<file path="src/rtl/simeck_key_seq.sv">
// Simeck key-schedule sequencer: loads the master key into the key chain, then runs the z0 round constants.
// Optional abort input enabled by defining SIMECK_KEY_SEQ_ABORT_EN.
module simeck_key_seq #(
    parameter int DATAW  = 16,
    parameter int ROUNDS = 32
) (
    input  logic               clk,
    input  logic               reset,
    input  logic               start,
    input  logic [4*DATAW-1:0] key,
`ifdef SIMECK_KEY_SEQ_ABORT_EN
    input  logic               abort,
`endif
    output logic               busy,
    output logic               done,
    output logic               kctr,
    output logic [DATAW-1:0]   key_word,
    output logic [DATAW-1:0]   k,
    output logic               rk_valid,
    output logic [5:0]         rnd
);

    typedef enum logic [1:0] {
        S_IDLE,
        S_LOAD,
        S_RUN,
        S_DONE
    } state_t;

    localparam logic [4:0]       LFSR_INIT = 5'b11111;
    localparam logic [5:0]       RND_LAST  = 6'(ROUNDS - 1);
    localparam logic [DATAW-1:0] K_IDLE    = {{(DATAW-2){1'b1}}, 2'b01};

    function automatic logic [DATAW-1:0] k_of(input logic z);
        return {{(DATAW-2){1'b1}}, 1'b0, z};
    endfunction

    // z0 recurrence: s[t+5] = s[t] ^ s[t+1] ^ s[t+2] ^ s[t+4], output is bit 0
    function automatic logic [4:0] lfsr_step(input logic [4:0] s);
        return {s[0] ^ s[1] ^ s[2] ^ s[4], s[4:1]};
    endfunction

    state_t           state_q, state_d;
    logic [1:0]       j_q, j_d;
    logic [4:0]       lfsr_q, lfsr_d;
    logic [5:0]       rnd_q, rnd_d;
    logic             busy_q, busy_d;
    logic             done_q, done_d;
    logic             kctr_q, kctr_d;
    logic             rk_valid_q, rk_valid_d;
    logic [DATAW-1:0] key_word_q, key_word_d;
    logic [DATAW-1:0] k_q, k_d;
    logic [DATAW-1:0] key_w [4];
    logic             abort_w;

`ifdef SIMECK_KEY_SEQ_ABORT_EN
    assign abort_w = abort;
`else
    assign abort_w = 1'b0;
`endif

    always_comb begin
        for (int i = 0; i < 4; i++) begin
            key_w[i] = key[i*DATAW +: DATAW];
        end
    end

    always_comb begin
        state_d    = state_q;
        j_d        = j_q;
        lfsr_d     = lfsr_q;
        rnd_d      = rnd_q;
        busy_d     = busy_q;
        done_d     = 1'b0;
        kctr_d     = kctr_q;
        rk_valid_d = rk_valid_q;
        key_word_d = key_word_q;
        k_d        = k_q;

        unique case (state_q)
            S_IDLE: begin
                if (start) begin
                    state_d    = S_LOAD;
                    j_d        = 2'd0;
                    busy_d     = 1'b1;
                    kctr_d     = 1'b1;
                    key_word_d = key_w[0];
                end
            end
            S_LOAD: begin
                if (j_q == 2'd3) begin
                    state_d    = S_RUN;
                    j_d        = 2'd0;
                    kctr_d     = 1'b0;
                    key_word_d = '0;
                    rk_valid_d = 1'b1;
                    rnd_d      = 6'd0;
                    // round 0 constant comes from the seed, lfsr then points at round 1
                    k_d        = k_of(LFSR_INIT[0]);
                    lfsr_d     = lfsr_step(LFSR_INIT);
                end else begin
                    j_d        = j_q + 2'd1;
                    key_word_d = key_w[j_q + 2'd1];
                end
            end
            S_RUN: begin
                if (rnd_q == RND_LAST) begin
                    state_d    = S_DONE;
                    done_d     = 1'b1;
                    busy_d     = 1'b0;
                    rk_valid_d = 1'b0;
                    rnd_d      = 6'd0;
                    k_d        = K_IDLE;
                    lfsr_d     = LFSR_INIT;
                end else begin
                    rnd_d  = rnd_q + 6'd1;
                    k_d    = k_of(lfsr_q[0]);
                    lfsr_d = lfsr_step(lfsr_q);
                end
            end
            S_DONE: begin
                state_d = S_IDLE;
            end
            default: begin
                state_d = S_IDLE;
            end
        endcase

        if (abort_w && (state_q == S_LOAD || state_q == S_RUN)) begin
            state_d    = S_IDLE;
            j_d        = 2'd0;
            lfsr_d     = LFSR_INIT;
            rnd_d      = 6'd0;
            busy_d     = 1'b0;
            done_d     = 1'b0;
            kctr_d     = 1'b0;
            rk_valid_d = 1'b0;
            key_word_d = '0;
            k_d        = K_IDLE;
        end
    end

    always_ff @(posedge clk or negedge reset) begin
        if (!reset) begin
            state_q    <= S_IDLE;
            j_q        <= 2'd0;
            lfsr_q     <= LFSR_INIT;
            rnd_q      <= 6'd0;
            busy_q     <= 1'b0;
            done_q     <= 1'b0;
            kctr_q     <= 1'b0;
            rk_valid_q <= 1'b0;
            key_word_q <= '0;
            k_q        <= K_IDLE;
        end else begin
            state_q    <= state_d;
            j_q        <= j_d;
            lfsr_q     <= lfsr_d;
            rnd_q      <= rnd_d;
            busy_q     <= busy_d;
            done_q     <= done_d;
            kctr_q     <= kctr_d;
            rk_valid_q <= rk_valid_d;
            key_word_q <= key_word_d;
            k_q        <= k_d;
        end
    end

    assign busy     = busy_q;
    assign done     = done_q;
    assign kctr     = kctr_q;
    assign key_word = key_word_q;
    assign k        = k_q;
    assign rk_valid = rk_valid_q;
    assign rnd      = rnd_q;

endmodule

</file>
<file path="config.mk">
export PLATFORM = ihp-sg13g2
export DESIGN_NAME = simeck_key_seq
export DESIGN_NICKNAME = d
export VERILOG_FILES = /design/src/rtl/simeck_key_seq.sv
export SDC_FILE = /design/constraint.sdc
export NUM_CORES = 1
export LEC_CHECK = 0
export BUFFER_PORTS_ARGS = -buffer_cell sg13g2_buf_2
export CORE_ASPECT_RATIO = 1.2
export CORE_MARGIN = 20
export CORE_UTILIZATION = 25
export CTS_CLUSTER_DIAMETER = 40
export DETAILED_ROUTE_END_ITERATION = 7
export GPL_TIMING_DRIVEN = 0
export HOLD_SLACK_MARGIN = 0.02
export PLACE_DENSITY = 0.5
export SETUP_SLACK_MARGIN = 0.4
export SYNTH_ARGS = -nofsm -noshare
export SYNTH_HDL_FRONTEND = slang
export SYNTH_SLANG_ARGS = --single-unit
export TNS_END_PERCENT = 5
</file>
<file path="constraint.sdc">
create_clock -name clk -period 1 [get_ports clk]
set_input_delay 0.1 -clock clk [delete_from_list [all_inputs] [get_ports clk]]
set_output_delay 0.1 -clock clk [all_outputs]
set_load 0.01 [all_outputs]
</file>
==> results.ini, run 1 <==
[status]
outcome = finished, violations left
failed_checks = negative setup slack

[cells_and_area]
nets = 468
postLayoutCoreUtil = 0.407
layout.cells.non_filler = 405
num-fill-cells = 953
antennaDiodeCount = 0
post-route-cell-area_sq_mm = 0.00604
area_delta_synth_final_pct = 58.2
share_of_cells_above_drive_strength_1 = 0.427

[floorplanning]
floorplan.die_area_sq_mm = 0.0268
coreArea_sq_mm = 0.0149
die_w_microns = 153
pin_count = 109
floorplan.rows = 35
floorplan.die.height_microns = 175
tap-cell-count = 0
floorplan.initialDensity = 0.257

[timing]
min_period_over_period = 1.14
post-route-min-period_ns = 1.14
peak_freq_mhz = 875
slew_headroom = 0.904
slew_violations = 0
hold_viol_final = 0
finalClockSkew_ns = 0.00568
setup_total_negative_slack_ns = -1.62
max_slew.worst_pin.slew_ns = 0.240
unrepaired_setup_endpoints_after_global_routing = true
timing.final.setup_violations = 26
fanout_violations = 0
setup_slack_ns = -0.143

[pwr]
power.combinational.fraction = 0.539
switching_share = 0.281
irDropWorstVdd_mv = 11.2
power_mw = 8.26
pwr-share-clk = 0.087
seq_power_share = 0.374
p_int_mw = 5.93
power_density_mw_per_mm2 = 1370
static-leakage-power_nw = 599
power.net_switching_mw = 2.32

[worst_setup_path]
critical_path.reg2reg.endpoint = lfsr_q[4]
worst_setup_path_end_kind = register
arrival_ns = 1.23
worstSetupPathType = reg -> reg
timing.critical_path.from_type = register
reg2reg_slack_ns = -0.14
worst-path-max-fanout = 5
critical_path_origin = state_q[1]
cp_data_required_time_ns = 1.09
rr_startpoint = state_q[1]
worst_r2r_path_depth = 9

[logic_synthesis]
synth_area_per_cell_sq_um = 16.1
mappedNetlistArea_sq_mm = 0.00382
yosys-mux-area-fraction = 0.0812
synth_sequential_area_ratio = 0.462
synthesis.instances = 238
synthSimpleGateAreaFrac = 0.247
yosys_warnings = 1
synth-compound-area-share = 0.0839
yosys_register_bits = 36
count_of_different_cell_masters_after_synthesis = 29
synth_comb_area_leader = simple AND/OR/NAND/NOR gates
synth-xor-area-share = 0.0190

[clocking]
cts_htree_levels = 3
cts-root-buf = sg13g2_buf_4
cts_tree = built
hold_buffers = 0
numCtsBuffers = 9
worst_setup_hold_path_clk_slew_ns = 0.04
worstSkewPairLatency_ns = 0.23
cts-root-to-sink-buffers = 2
clock_sink_count = 36

[routing]
post_route_drc_violation_count = 0
first_pass_iters = 4
vias = 2098
wirelength_mm = 11.1
first_iter_violations = 61
antenna_violating_nets_post_route = 0
avgViaCountPerCell = 5.18
average_wire_per_cell_in_the_routed_design_microns = 27.3

[grt]
grt_pass1_vias = 2272
grt_start_max_net_pins = 9
antenna_found_initial = 0
grt.total_usage = 0.0558
grt_remaining_overflow = 0
wire_length_of_the_first_global_routing_pass_mm = 16.2

[worst_hold_path]
min-delay-path-class = in -> async

[placement]
gp_congestion = 0.572
placedCellCount = 365
place_area_sq_mm = 0.00496
port_buffers = 93
post-dp-hpwl_mm = 8.60

[flow_run]
drv_cap = 0

==> flip-flops by register name (all words and copies together) (netlist names) <==
register  flops
busy          1
done          1
j_q           2
k             1
kctr          1
key_word     16
lfsr_q        5
rk_valid      1
rnd           6
state_q       2
==> layer usage <==
layer	wire, microns	up-vias	global-route usage
Metal5	0	-	0
Metal4	118	0	0.000171
Metal3	4910	30	0.0898
Metal2	6020	920	0.139
Metal1	-	1148	-
==> power by group through the flow <==
stage	logic, mW	clock network [mW]	registers, mW
global placement	2.72	0	3.02
global route	4.78	0.816	3.14
detailed placement	2.90	0	3.04
CTS	3.95	0.759	3.04
finish	4.45	0.719	3.09
floorplan	1.81	0	3.06
==> Yosys cell counts <==
master	n	area share
sg13g2_nand3_1	47	0.11
sg13g2_dfrbpq_1	36	0.46
sg13g2_nand2_1	27	0.051
sg13g2_buf_1	18	0.034
sg13g2_nand2b_1	18	0.043
sg13g2_a22oi_1	17	0.048
sg13g2_mux2_1	16	0.076
sg13g2_o21ai_1	8	0.019
sg13g2_inv_1	7	0.010
sg13g2_nor2_1	7	0.013
sg13g2_a21oi_1	4	0.0095
sg13g2_buf_2	4	0.0095
sg13g2_buf_8	4	0.025
sg13g2_buf_4	3	0.011
sg13g2_nor2b_2	3	0.010
sg13g2_nor3_1	3	0.0071
sg13g2_xnor2_1	3	0.011
sg13g2_xor2_1	2	0.0076
sg13g2_a21o_1	1	0.0033
sg13g2_a21oi_2	1	0.0038
sg13g2_and2_1	1	0.0024
sg13g2_buf_16	1	0.012
sg13g2_inv_2	1	0.0019
sg13g2_mux2_2	1	0.0052
sg13g2_nor2_2	1	0.0028
sg13g2_or2_1	1	0.0024
sg13g2_or3_1	1	0.0033
sg13g2_tiehi	1	0.0019
sg13g2_tielo	1	0.0019
==> logic make-up after synthesis <==
family,count (synthesis)
buffers and inverters,38
other,2
AO/OA/AOI/OAI,31
flip-flops,36
AND/OR/NAND/NOR,109
XOR/XNOR,5
multiplexers,17
==> stage by stage <==
| stage | hold slack [ns] | setup WS, ns |
|---|---|---|
| CTS | 0.0558 | -0.0410 |
| detailed placement | 0.277 | -0.508 |
| global placement | 0.274 | -0.0140 |
| global route | 0.0422 | -0.180 |
| floorplan | 0.197 | 0.179 |
| finish | 0.0636 | -0.143 |
==> worst max-delay path, stage by stage, from the launching register on <==
cell and delay [ns]:
sg13g2_dfrbpq_2 0.20, sg13g2_buf_16 0.08, sg13g2_buf_16 0.07, sg13g2_nor2b_2 0.06
sg13g2_buf_1 0.08, sg13g2_nand3_1 0.11, sg13g2_buf_4 0.12, sg13g2_buf_8 0.08
sg13g2_mux2_2 0.13, sg13g2_a22oi_1 0.09
==> how the worst max path moves through the flow <==
stage | end | slack, ns | cells after the start
6_report | lfsr_q[4] | -0.14 | 9
5_1_grt | j_q[0] | -0.18 | 12
4_1_cts | j_q[0] | -0.04 | 12
3_5_place_dp | key_word[11] | -0.51 | 10
3_3_place_gp | key_word[12] | -0.01 | 5
2_1_floorplan | lfsr_q[4] | 0.18 | 4
==> what timing repair did <==
item	CTS	global route
gates resized for setup	65	35
pin swaps	18	13
setup buffers	18	7
endpoints found under the setup margin	79	71
==> placed cells by master (no fill, tap or decap), types with 10 or more instances in the layout <==
master / count
sg13g2_buf_1: 36
sg13g2_inv_1: 11
sg13g2_nand3_1: 47
sg13g2_tiehi: 14
sg13g2_buf_8: 26
sg13g2_buf_4: 17
sg13g2_a22oi_1: 17
sg13g2_dfrbpq_2: 18
sg13g2_buf_2: 91
sg13g2_nand2b_1: 18
sg13g2_buf_16: 10
sg13g2_nand2_1: 26
sg13g2_dfrbpq_1: 18
sg13g2_mux2_1: 16
==> area by class of cell <==
class,instances,area [sq um],area share
repair buffers,139,1820,0.301
multi-input cells,162,1670,0.276
clock inverters,4,21.8,0.00360
tie cells,15,109,0.0180
plain buffers,30,434,0.0718
clock buffers,11,145,0.0240
flip-flops and latches,36,1800,0.297
inverters,8,45.4,0.00751
Power figures use the tool's default switching activity.
==> run 2, diff against run 1 <==
--- a/config.mk
+++ b/config.mk
@@ -8,2 +8,3 @@
 export BUFFER_PORTS_ARGS = -buffer_cell sg13g2_buf_2
+export CAP_MARGIN = 10
 export CORE_ASPECT_RATIO = 1.2
==> constraint.sdc (replaced) <==
create_clock -name clk -period 1 [get_ports clk]
set_input_delay 0.2 -clock clk [delete_from_list [all_inputs] [get_ports clk]]
set_output_delay 0.2 -clock clk [all_outputs]
set_load 0.01 [all_outputs]
==> run 2 against run 1 <==
Net effect: the flow still finishes with violations (negative setup slack); utilization grew 0.085 points; critical path depth did not move; routed wire length about the same; register-to-register slack is essentially flat; combinational power about the same; final cell count stayed put; worst setup slack got worse by 0.0010 ns; maximum frequency is essentially flat; sequential share of layout area shrank 0.062 points; largest power group unchanged.
==> results.ini, run 2 (synthesized netlist as in run 1, its figures left out) <==
[status]
outcome = finished, violations left
failed_checks = negative setup slack

[timing]
timing.final.setup_violations = 26  ; unchanged
setup_slack_ns = -0.144  ; -0.00101 ns
peak_freq_mhz = 874  ; about the same
max_slew.worst_pin.slew_ns = 0.190  ; -0.0494 ns
post-route-min-period_ns = 1.14  ; +0.00101 ns
unrepaired_setup_endpoints_after_global_routing = true
hold_viol_final = 0  ; unchanged
finalClockSkew_ns = 0.00585  ; +0.000168 ns
slew_violations = 0  ; unchanged
fanout_violations = 0  ; unchanged
slew_headroom = 0.924  ; +0.0197
min_period_over_period = 1.14  ; about the same

[clocking]
numCtsBuffers = 9  ; unchanged
cts_htree_levels = 3  ; unchanged
cts_tree = built
worstSkewPairLatency_ns = 0.23  ; about the same
clock_sink_count = 36  ; unchanged
cts-root-buf = sg13g2_buf_4
worst_setup_hold_path_clk_slew_ns = 0.04  ; about the same
cts-root-to-sink-buffers = 2  ; unchanged

[floorplanning]
floorplan.die_area_sq_mm = 0.0268  ; unchanged
floorplan.initialDensity = 0.257  ; unchanged
tap-cell-count = 0  ; unchanged
coreArea_sq_mm = 0.0149  ; unchanged
pin_count = 109  ; unchanged
floorplan.rows = 35  ; unchanged
die_w_microns = 153  ; unchanged
floorplan.die.height_microns = 175  ; unchanged

[grt]
grt.total_usage = 0.0558  ; unchanged
grt_start_max_net_pins = 9  ; unchanged
wire_length_of_the_first_global_routing_pass_mm = 16.2  ; unchanged
grt_pass1_vias = 2272  ; unchanged
grt_remaining_overflow = 0  ; unchanged
antenna_found_initial = 0  ; unchanged

[worst_setup_path]
worst_setup_path_end_kind = register
arrival_ns = 1.24  ; about the same
cp_cell_sequence = buf_16, buf_16, nor2b_2, buf_1, nand3_1, buf_4, buf_8, mux2_2, a22oi_1
critical-path-top-cell-by-count = sg13g2_buf_16
critPathSlowestCell = sg13g2_dfrbpq_2
worst-path-max-fanout = 5  ; unchanged
critical-path-max-stage-delay_ns = 0.20  ; about the same
worstSetupPathType = reg -> reg
timing.critical_path.from_type = register
cp_data_required_time_ns = 1.09  ; about the same

[pwr]
switching_share = 0.281  ; about the same
power_density_mw_per_mm2 = 1360  ; -0.14%
power.combinational.fraction = 0.539  ; about the same
power.net_switching_mw = 2.32  ; +0.14%
pwr-share-clk = 0.087  ; about the same
seq_power_share = 0.374  ; about the same
irDropWorstVdd_mv = 11.2  ; about the same
p_int_mw = 5.94  ; about the same
static-leakage-power_nw = 599  ; about the same

[placement]
placedCellCount = 365  ; unchanged
post-dp-hpwl_mm = 8.60  ; unchanged
gp_congestion = 0.572  ; unchanged
port_buffers = 93  ; unchanged

[cells_and_area]
num-fill-cells = 949  ; -0.42%
layout.cells.non_filler = 405  ; unchanged
area_delta_synth_final_pct = 58.5
nets = 468  ; unchanged
postLayoutCoreUtil = 0.408  ; +0.000854
largest_register_ffs = 16  ; unchanged
antennaDiodeCount = 0  ; unchanged
commonest_non_fill_non_tap_cell_in_the_layout = sg13g2_buf_2
share_of_cells_above_drive_strength_1 = 0.430  ; +0.00247
most-common-layout-cells = 90 x sg13g2_buf_2, 47 x sg13g2_nand3_1, 35 x sg13g2_buf_1

[routing]
average_wire_per_cell_in_the_routed_design_microns = 27.3  ; about the same
metal3RoutedLength_mm = 4.93  ; +0.47%
antenna_violating_nets_post_route = 0  ; unchanged
post_route_drc_violation_count = 0  ; unchanged
avgViaCountPerCell = 5.20  ; +0.29%
route.layer.metal2.wl_mm = 6.03  ; +0.17%
wl_metal4_microns = 94  ; -20%
first_pass_iters = 5  ; +1
wirelength_mm = 11.1  ; about the same
top_layer_used = Metal4
first_iter_violations = 63  ; +3.3%
vias = 2104  ; +0.29%

[worst_hold_path]
min-delay-path-class = in -> async

[flow_run]
drv_cap = 0  ; unchanged

-- run 2: changes by cell type in the layout (fill, tap and decap cells not counted) --
cell          delta
sg13g2_buf_4     +2
sg13g2_buf_1     -1
sg13g2_buf_2     -1
-- run 2: worst paths after layout --
check	start	to	slack, ns	cells after the start
min in group clk	key[15]	key_word[15]	0.17	3
min reg2reg	rnd[5]	rnd[5]	0.29	2
max in group asynchronous	reset	key_word[14]	0.43	3
max reg2reg	state_q[1]	lfsr_q[4]	-0.14	9
max	state_q[1]	lfsr_q[4]	-0.14	9
min	reset	key_word[5]	0.16	1
-- run 2: metrics by stage --
stage	setup WS [ns]	total power [mW]	setup TNS [ns]	cell area [sq um]	hold WS [ns]
final	-0.144	8.26	-1.66	6060	0.163
after global routing	-0.180	8.73	-2.78	6060	0.143
after CTS	-0.0410	7.75	-0.144	5760	0.156
after detailed placement	-0.508	5.94	-8.47	4960	0.277
after global placement	-0.0723	5.75	-0.595	4810	0.274
after floorplan	0.179	4.87	0	3960	0.264
-- run 2: critical path: cells and delay by family (launching register included) --
family | cells | cell delay [ns]
AO/OA/AOI/OAI | 1 | 0.09
flip-flops | 1 | 0.20
multiplexers | 1 | 0.13
AND/OR/NAND/NOR | 2 | 0.17
buffers and inverters | 5 | 0.43
-- run 2: timing repair --
action | CTS | global route
setup buffers | 18 | 7
pin swaps | 18 | 13
gates resized for setup | 69 | 34
gates cloned | 0 | 0
setup endpoints to repair | 87 | 63
hold buffers | 0 | 0
-- run 2: power groups by stage --
| stage | clock (mW) | combinational [mW] | sequential [mW] |
|---|---|---|---|
| finish | 0.720 | 4.45 | 3.09 |
| global route | 0.816 | 4.78 | 3.14 |
| CTS | 0.759 | 3.96 | 3.04 |
| detailed placement | 0 | 2.90 | 3.04 |
| global placement | 0 | 2.72 | 3.02 |
| floorplan | 0 | 1.81 | 3.06 |
-- run 2: area by class of cell --
type,count,area (sq um),share of cell area
buffer,30,434,0.0716
clock buffer,11,145,0.0240
clock inverter,4,21.8,0.00359
inverter,8,45.4,0.00749
multi-input combinational,162,1670,0.276
sequential,36,1800,0.297
tie,15,109,0.0180
timing repair buffer,139,1830,0.303
-- run 2: metal layers --
metal	up-vias	GRT usage
Metal4	0	0.000171
Metal3	29	0.0898
Metal1	1149	-
Metal5	-	0
Metal2	926	0.139
==> run 3, diff against run 2 <==
Settings changed: BUFFER_PORTS_ARGS -buffer_cell sg13g2_buf_2 to unset, DONT_BUFFER_PORTS set to 1, PLACE_DENSITY 0.5 to unset.
Clock period 1 ns to 1.1 ns, I/O delays scaled along.
==> run 3 against run 2 <==
Net effect: the flow now finishes without violations; cell area decreased by 18%; worst hold slack lost 0.066 ns; count of clock-buffer cells in the layout increased by 1; maximum frequency increased by 8.8%; register-to-register slack gained 0.19 ns; via count shrank 14%; clock skew is 0.0030 ns higher; sequential cell count stayed put; critical endpoint is now key_word[14]; final cell count is 27% lower; non-clock buffer count shrank 112.
==> results.ini, run 3 (synthesized netlist as in run 1, its figures left out) <==
[status]
outcome = finished clean

[timing]
post-route-min-period_ns = 1.05  ; -0.0921 ns
peak_freq_mhz = 951  ; +8.8%
slew_headroom = 0.927  ; +0.00339
timing.final.setup_violations = 0  ; -100%
hold_ws_ns = 0.0968  ; -0.0665 ns
hold_viol_final = 0  ; unchanged
fanout_violations = 0  ; unchanged
unrepaired_setup_endpoints_after_global_routing = true
max_slew.worst_pin.slew_ns = 0.182  ; -0.00849 ns
min_period_over_period = 0.956  ; -0.188
finalClockSkew_ns = 0.00887  ; +0.00302 ns
slew_violations = 0  ; unchanged

[cells_and_area]
antennaDiodeCount = 0  ; unchanged
area_delta_synth_final_pct = 30.3
share_of_cells_above_drive_strength_1 = 0.296  ; -0.134
commonest_non_fill_non_tap_cell_in_the_layout = sg13g2_nand3_1
post-route-cell-area_sq_mm = 0.00498  ; -18%
largest_register_ffs = 16  ; unchanged
num-fill-cells = 967  ; +1.9%
most-common-layout-cells = 47 x sg13g2_nand3_1, 28 x sg13g2_dfrbpq_2, 26 x sg13g2_nand2_1
nets = 356  ; -24%

[worst_setup_path]
arrival_ns = 1.15  ; -0.09 ns
worstSetupPathType = reg -> reg
rr_startpoint = state_q[1]
timing.critical_path.from_type = register
worst-path-max-fanout = 8  ; +3
reg2reg_slack_ns = 0.05  ; +0.19 ns
critical_path.reg2reg.endpoint = key_word[14]
worst_setup_path_end_kind = register
worst_r2r_path_depth = 10  ; +1
critical_path_origin = state_q[1]
cp_data_required_time_ns = 1.20  ; +0.11 ns

[pwr]
power.net_switching_mw = 2.01  ; -13%
pwr-share-clk = 0.095  ; +0.008
power.combinational.fraction = 0.491  ; -0.048
power_density_mw_per_mm2 = 1430  ; +4.5%
power_mw = 7.10  ; -14%
static-leakage-power_nw = 657  ; +9.8%
seq_power_share = 0.414  ; +0.040
p_int_mw = 5.09  ; -14%
irDropWorstVdd_mv = 19.9  ; +77%
switching_share = 0.283  ; +0.00205

[floorplanning]
tap-cell-count = 0  ; unchanged
floorplan.die.height_microns = 175  ; unchanged
pin_count = 109  ; unchanged
coreArea_sq_mm = 0.0149  ; unchanged
floorplan.die_area_sq_mm = 0.0268  ; unchanged
floorplan.rows = 35  ; unchanged
floorplan.initialDensity = 0.257  ; unchanged
die_w_microns = 153  ; unchanged

[grt]
grt_remaining_overflow = 0  ; unchanged
wire_length_of_the_first_global_routing_pass_mm = 15.1  ; -6.8%
grt.total_usage = 0.0530  ; -0.00284
grt_start_max_net_pins = 37  ; +28
antenna_found_initial = 0  ; unchanged
grt_pass1_vias = 1912  ; -16%

[routing]
post_route_drc_violation_count = 0  ; unchanged
avgViaCountPerCell = 6.17  ; +19%
average_wire_per_cell_in_the_routed_design_microns = 35.8  ; +31%
wl_metal4_microns = 165  ; +76%
route.layer.metal2.wl_mm = 5.70  ; -5.6%
first_iter_violations = 121  ; +92%
antenna_violating_nets_post_route = 0  ; unchanged
vias = 1815  ; -14%
metal3RoutedLength_mm = 4.65  ; -5.8%
first_pass_iters = 4  ; -1
wirelength_mm = 10.5  ; -5.0%

[clocking]
numCtsBuffers = 9  ; unchanged
cts-root-to-sink-buffers = 2  ; unchanged
clock_sink_count = 36  ; unchanged
cts-root-buf = sg13g2_buf_4
cts_htree_levels = 3  ; unchanged
worstSkewPairLatency_ns = 0.23  ; about the same
cts_tree = built
worst_setup_hold_path_clk_slew_ns = 0.04  ; about the same
hold_buffers = 0  ; unchanged

[worst_hold_path]
min-delay-path-class = in -> async

[placement]
port_buffers = 0  ; -100%
gp_congestion = 0.584  ; +2.0%
post-dp-hpwl_mm = 8.20  ; -4.6%
place_area_sq_mm = 0.00408  ; -18%

[flow_run]
drv_cap = 0  ; unchanged

run 3: worst max path at each step:
| stage | depth (start not counted) | endpoint |
|---|---|---|
| finish | 10 | key_word[14] |
| global route | 8 | lfsr_q[4] |
| CTS | 8 | lfsr_q[4] |
| detailed placement | 10 | key_word[12] |
| global placement | 5 | key_word[12] |
| floorplan | 4 | lfsr_q[4] |
run 3: routing by layer:
metal   vias up  GRT usage  share of wire
Metal5        -          0              0
Metal4        0          0          0.016
Metal3       34     0.0863           0.44
Metal2      851      0.131           0.54
Metal1      930          -              -
run 3: worst max-delay path, cell delays in order (launching register included):
cell,delay [ns]
sg13g2_dfrbpq_2,0.20
sg13g2_buf_16,0.08
sg13g2_buf_16,0.07
sg13g2_nor2b_2,0.07
sg13g2_and2_1,0.12
sg13g2_buf_8,0.09
sg13g2_buf_16,0.07
sg13g2_buf_16,0.07
sg13g2_buf_16,0.07
sg13g2_nand2b_1,0.06
sg13g2_nand3_1,0.05
run 3: final cells by class:
type,instances,area [sq um],share of cell area
Tie cell,15,109,0.0219
Multi-Input combinational cell,162,1680,0.338
Sequential cell,36,1810,0.364
Inverter,8,52.6,0.0106
Clock inverter,4,21.8,0.00437
Clock buffer,12,152,0.0306
Timing Repair Buffer,27,660,0.133
Buffer,30,486,0.0977
run 3: power by group through the flow:
stage | Sequential [mW] | Clock, mW | Combinational [mW]
6_report | 2.94 | 0.675 | 3.49
5_1_grt | 3.00 | 0.774 | 3.73
4_1_cts | 2.91 | 0.712 | 2.87
3_5_place_dp | 2.92 | 0 | 2.18
3_3_place_gp | 2.91 | 0 | 1.98
2_1_floorplan | 2.78 | 0 | 1.64
run 3: what timing repair did:
item / 4_1_cts / 5_1_grt
resized for setup: 41 / 59
endpoints found under the setup margin: 42 / 62
setup buffers: 9 / 2
pin swaps: 4 / 14
run 3: per-stage QoR:
| stage | util | worst slack [ns] | setup TNS [ns] | std cells |
|---|---|---|---|---|
| final | 0.335 | 0.0483 | 0 | 294 |
| after global routing | 0.335 | -0.00526 | -0.00526 | 294 |
| after CTS | 0.311 | 0.0478 | 0 | 292 |
| after detailed placement | 0.274 | -0.436 | -5.73 | 267 |
| after global placement | 0.267 | 0.0718 | 0 | 251 |
| after floorplan | - | 0.279 | 0 | 251 |
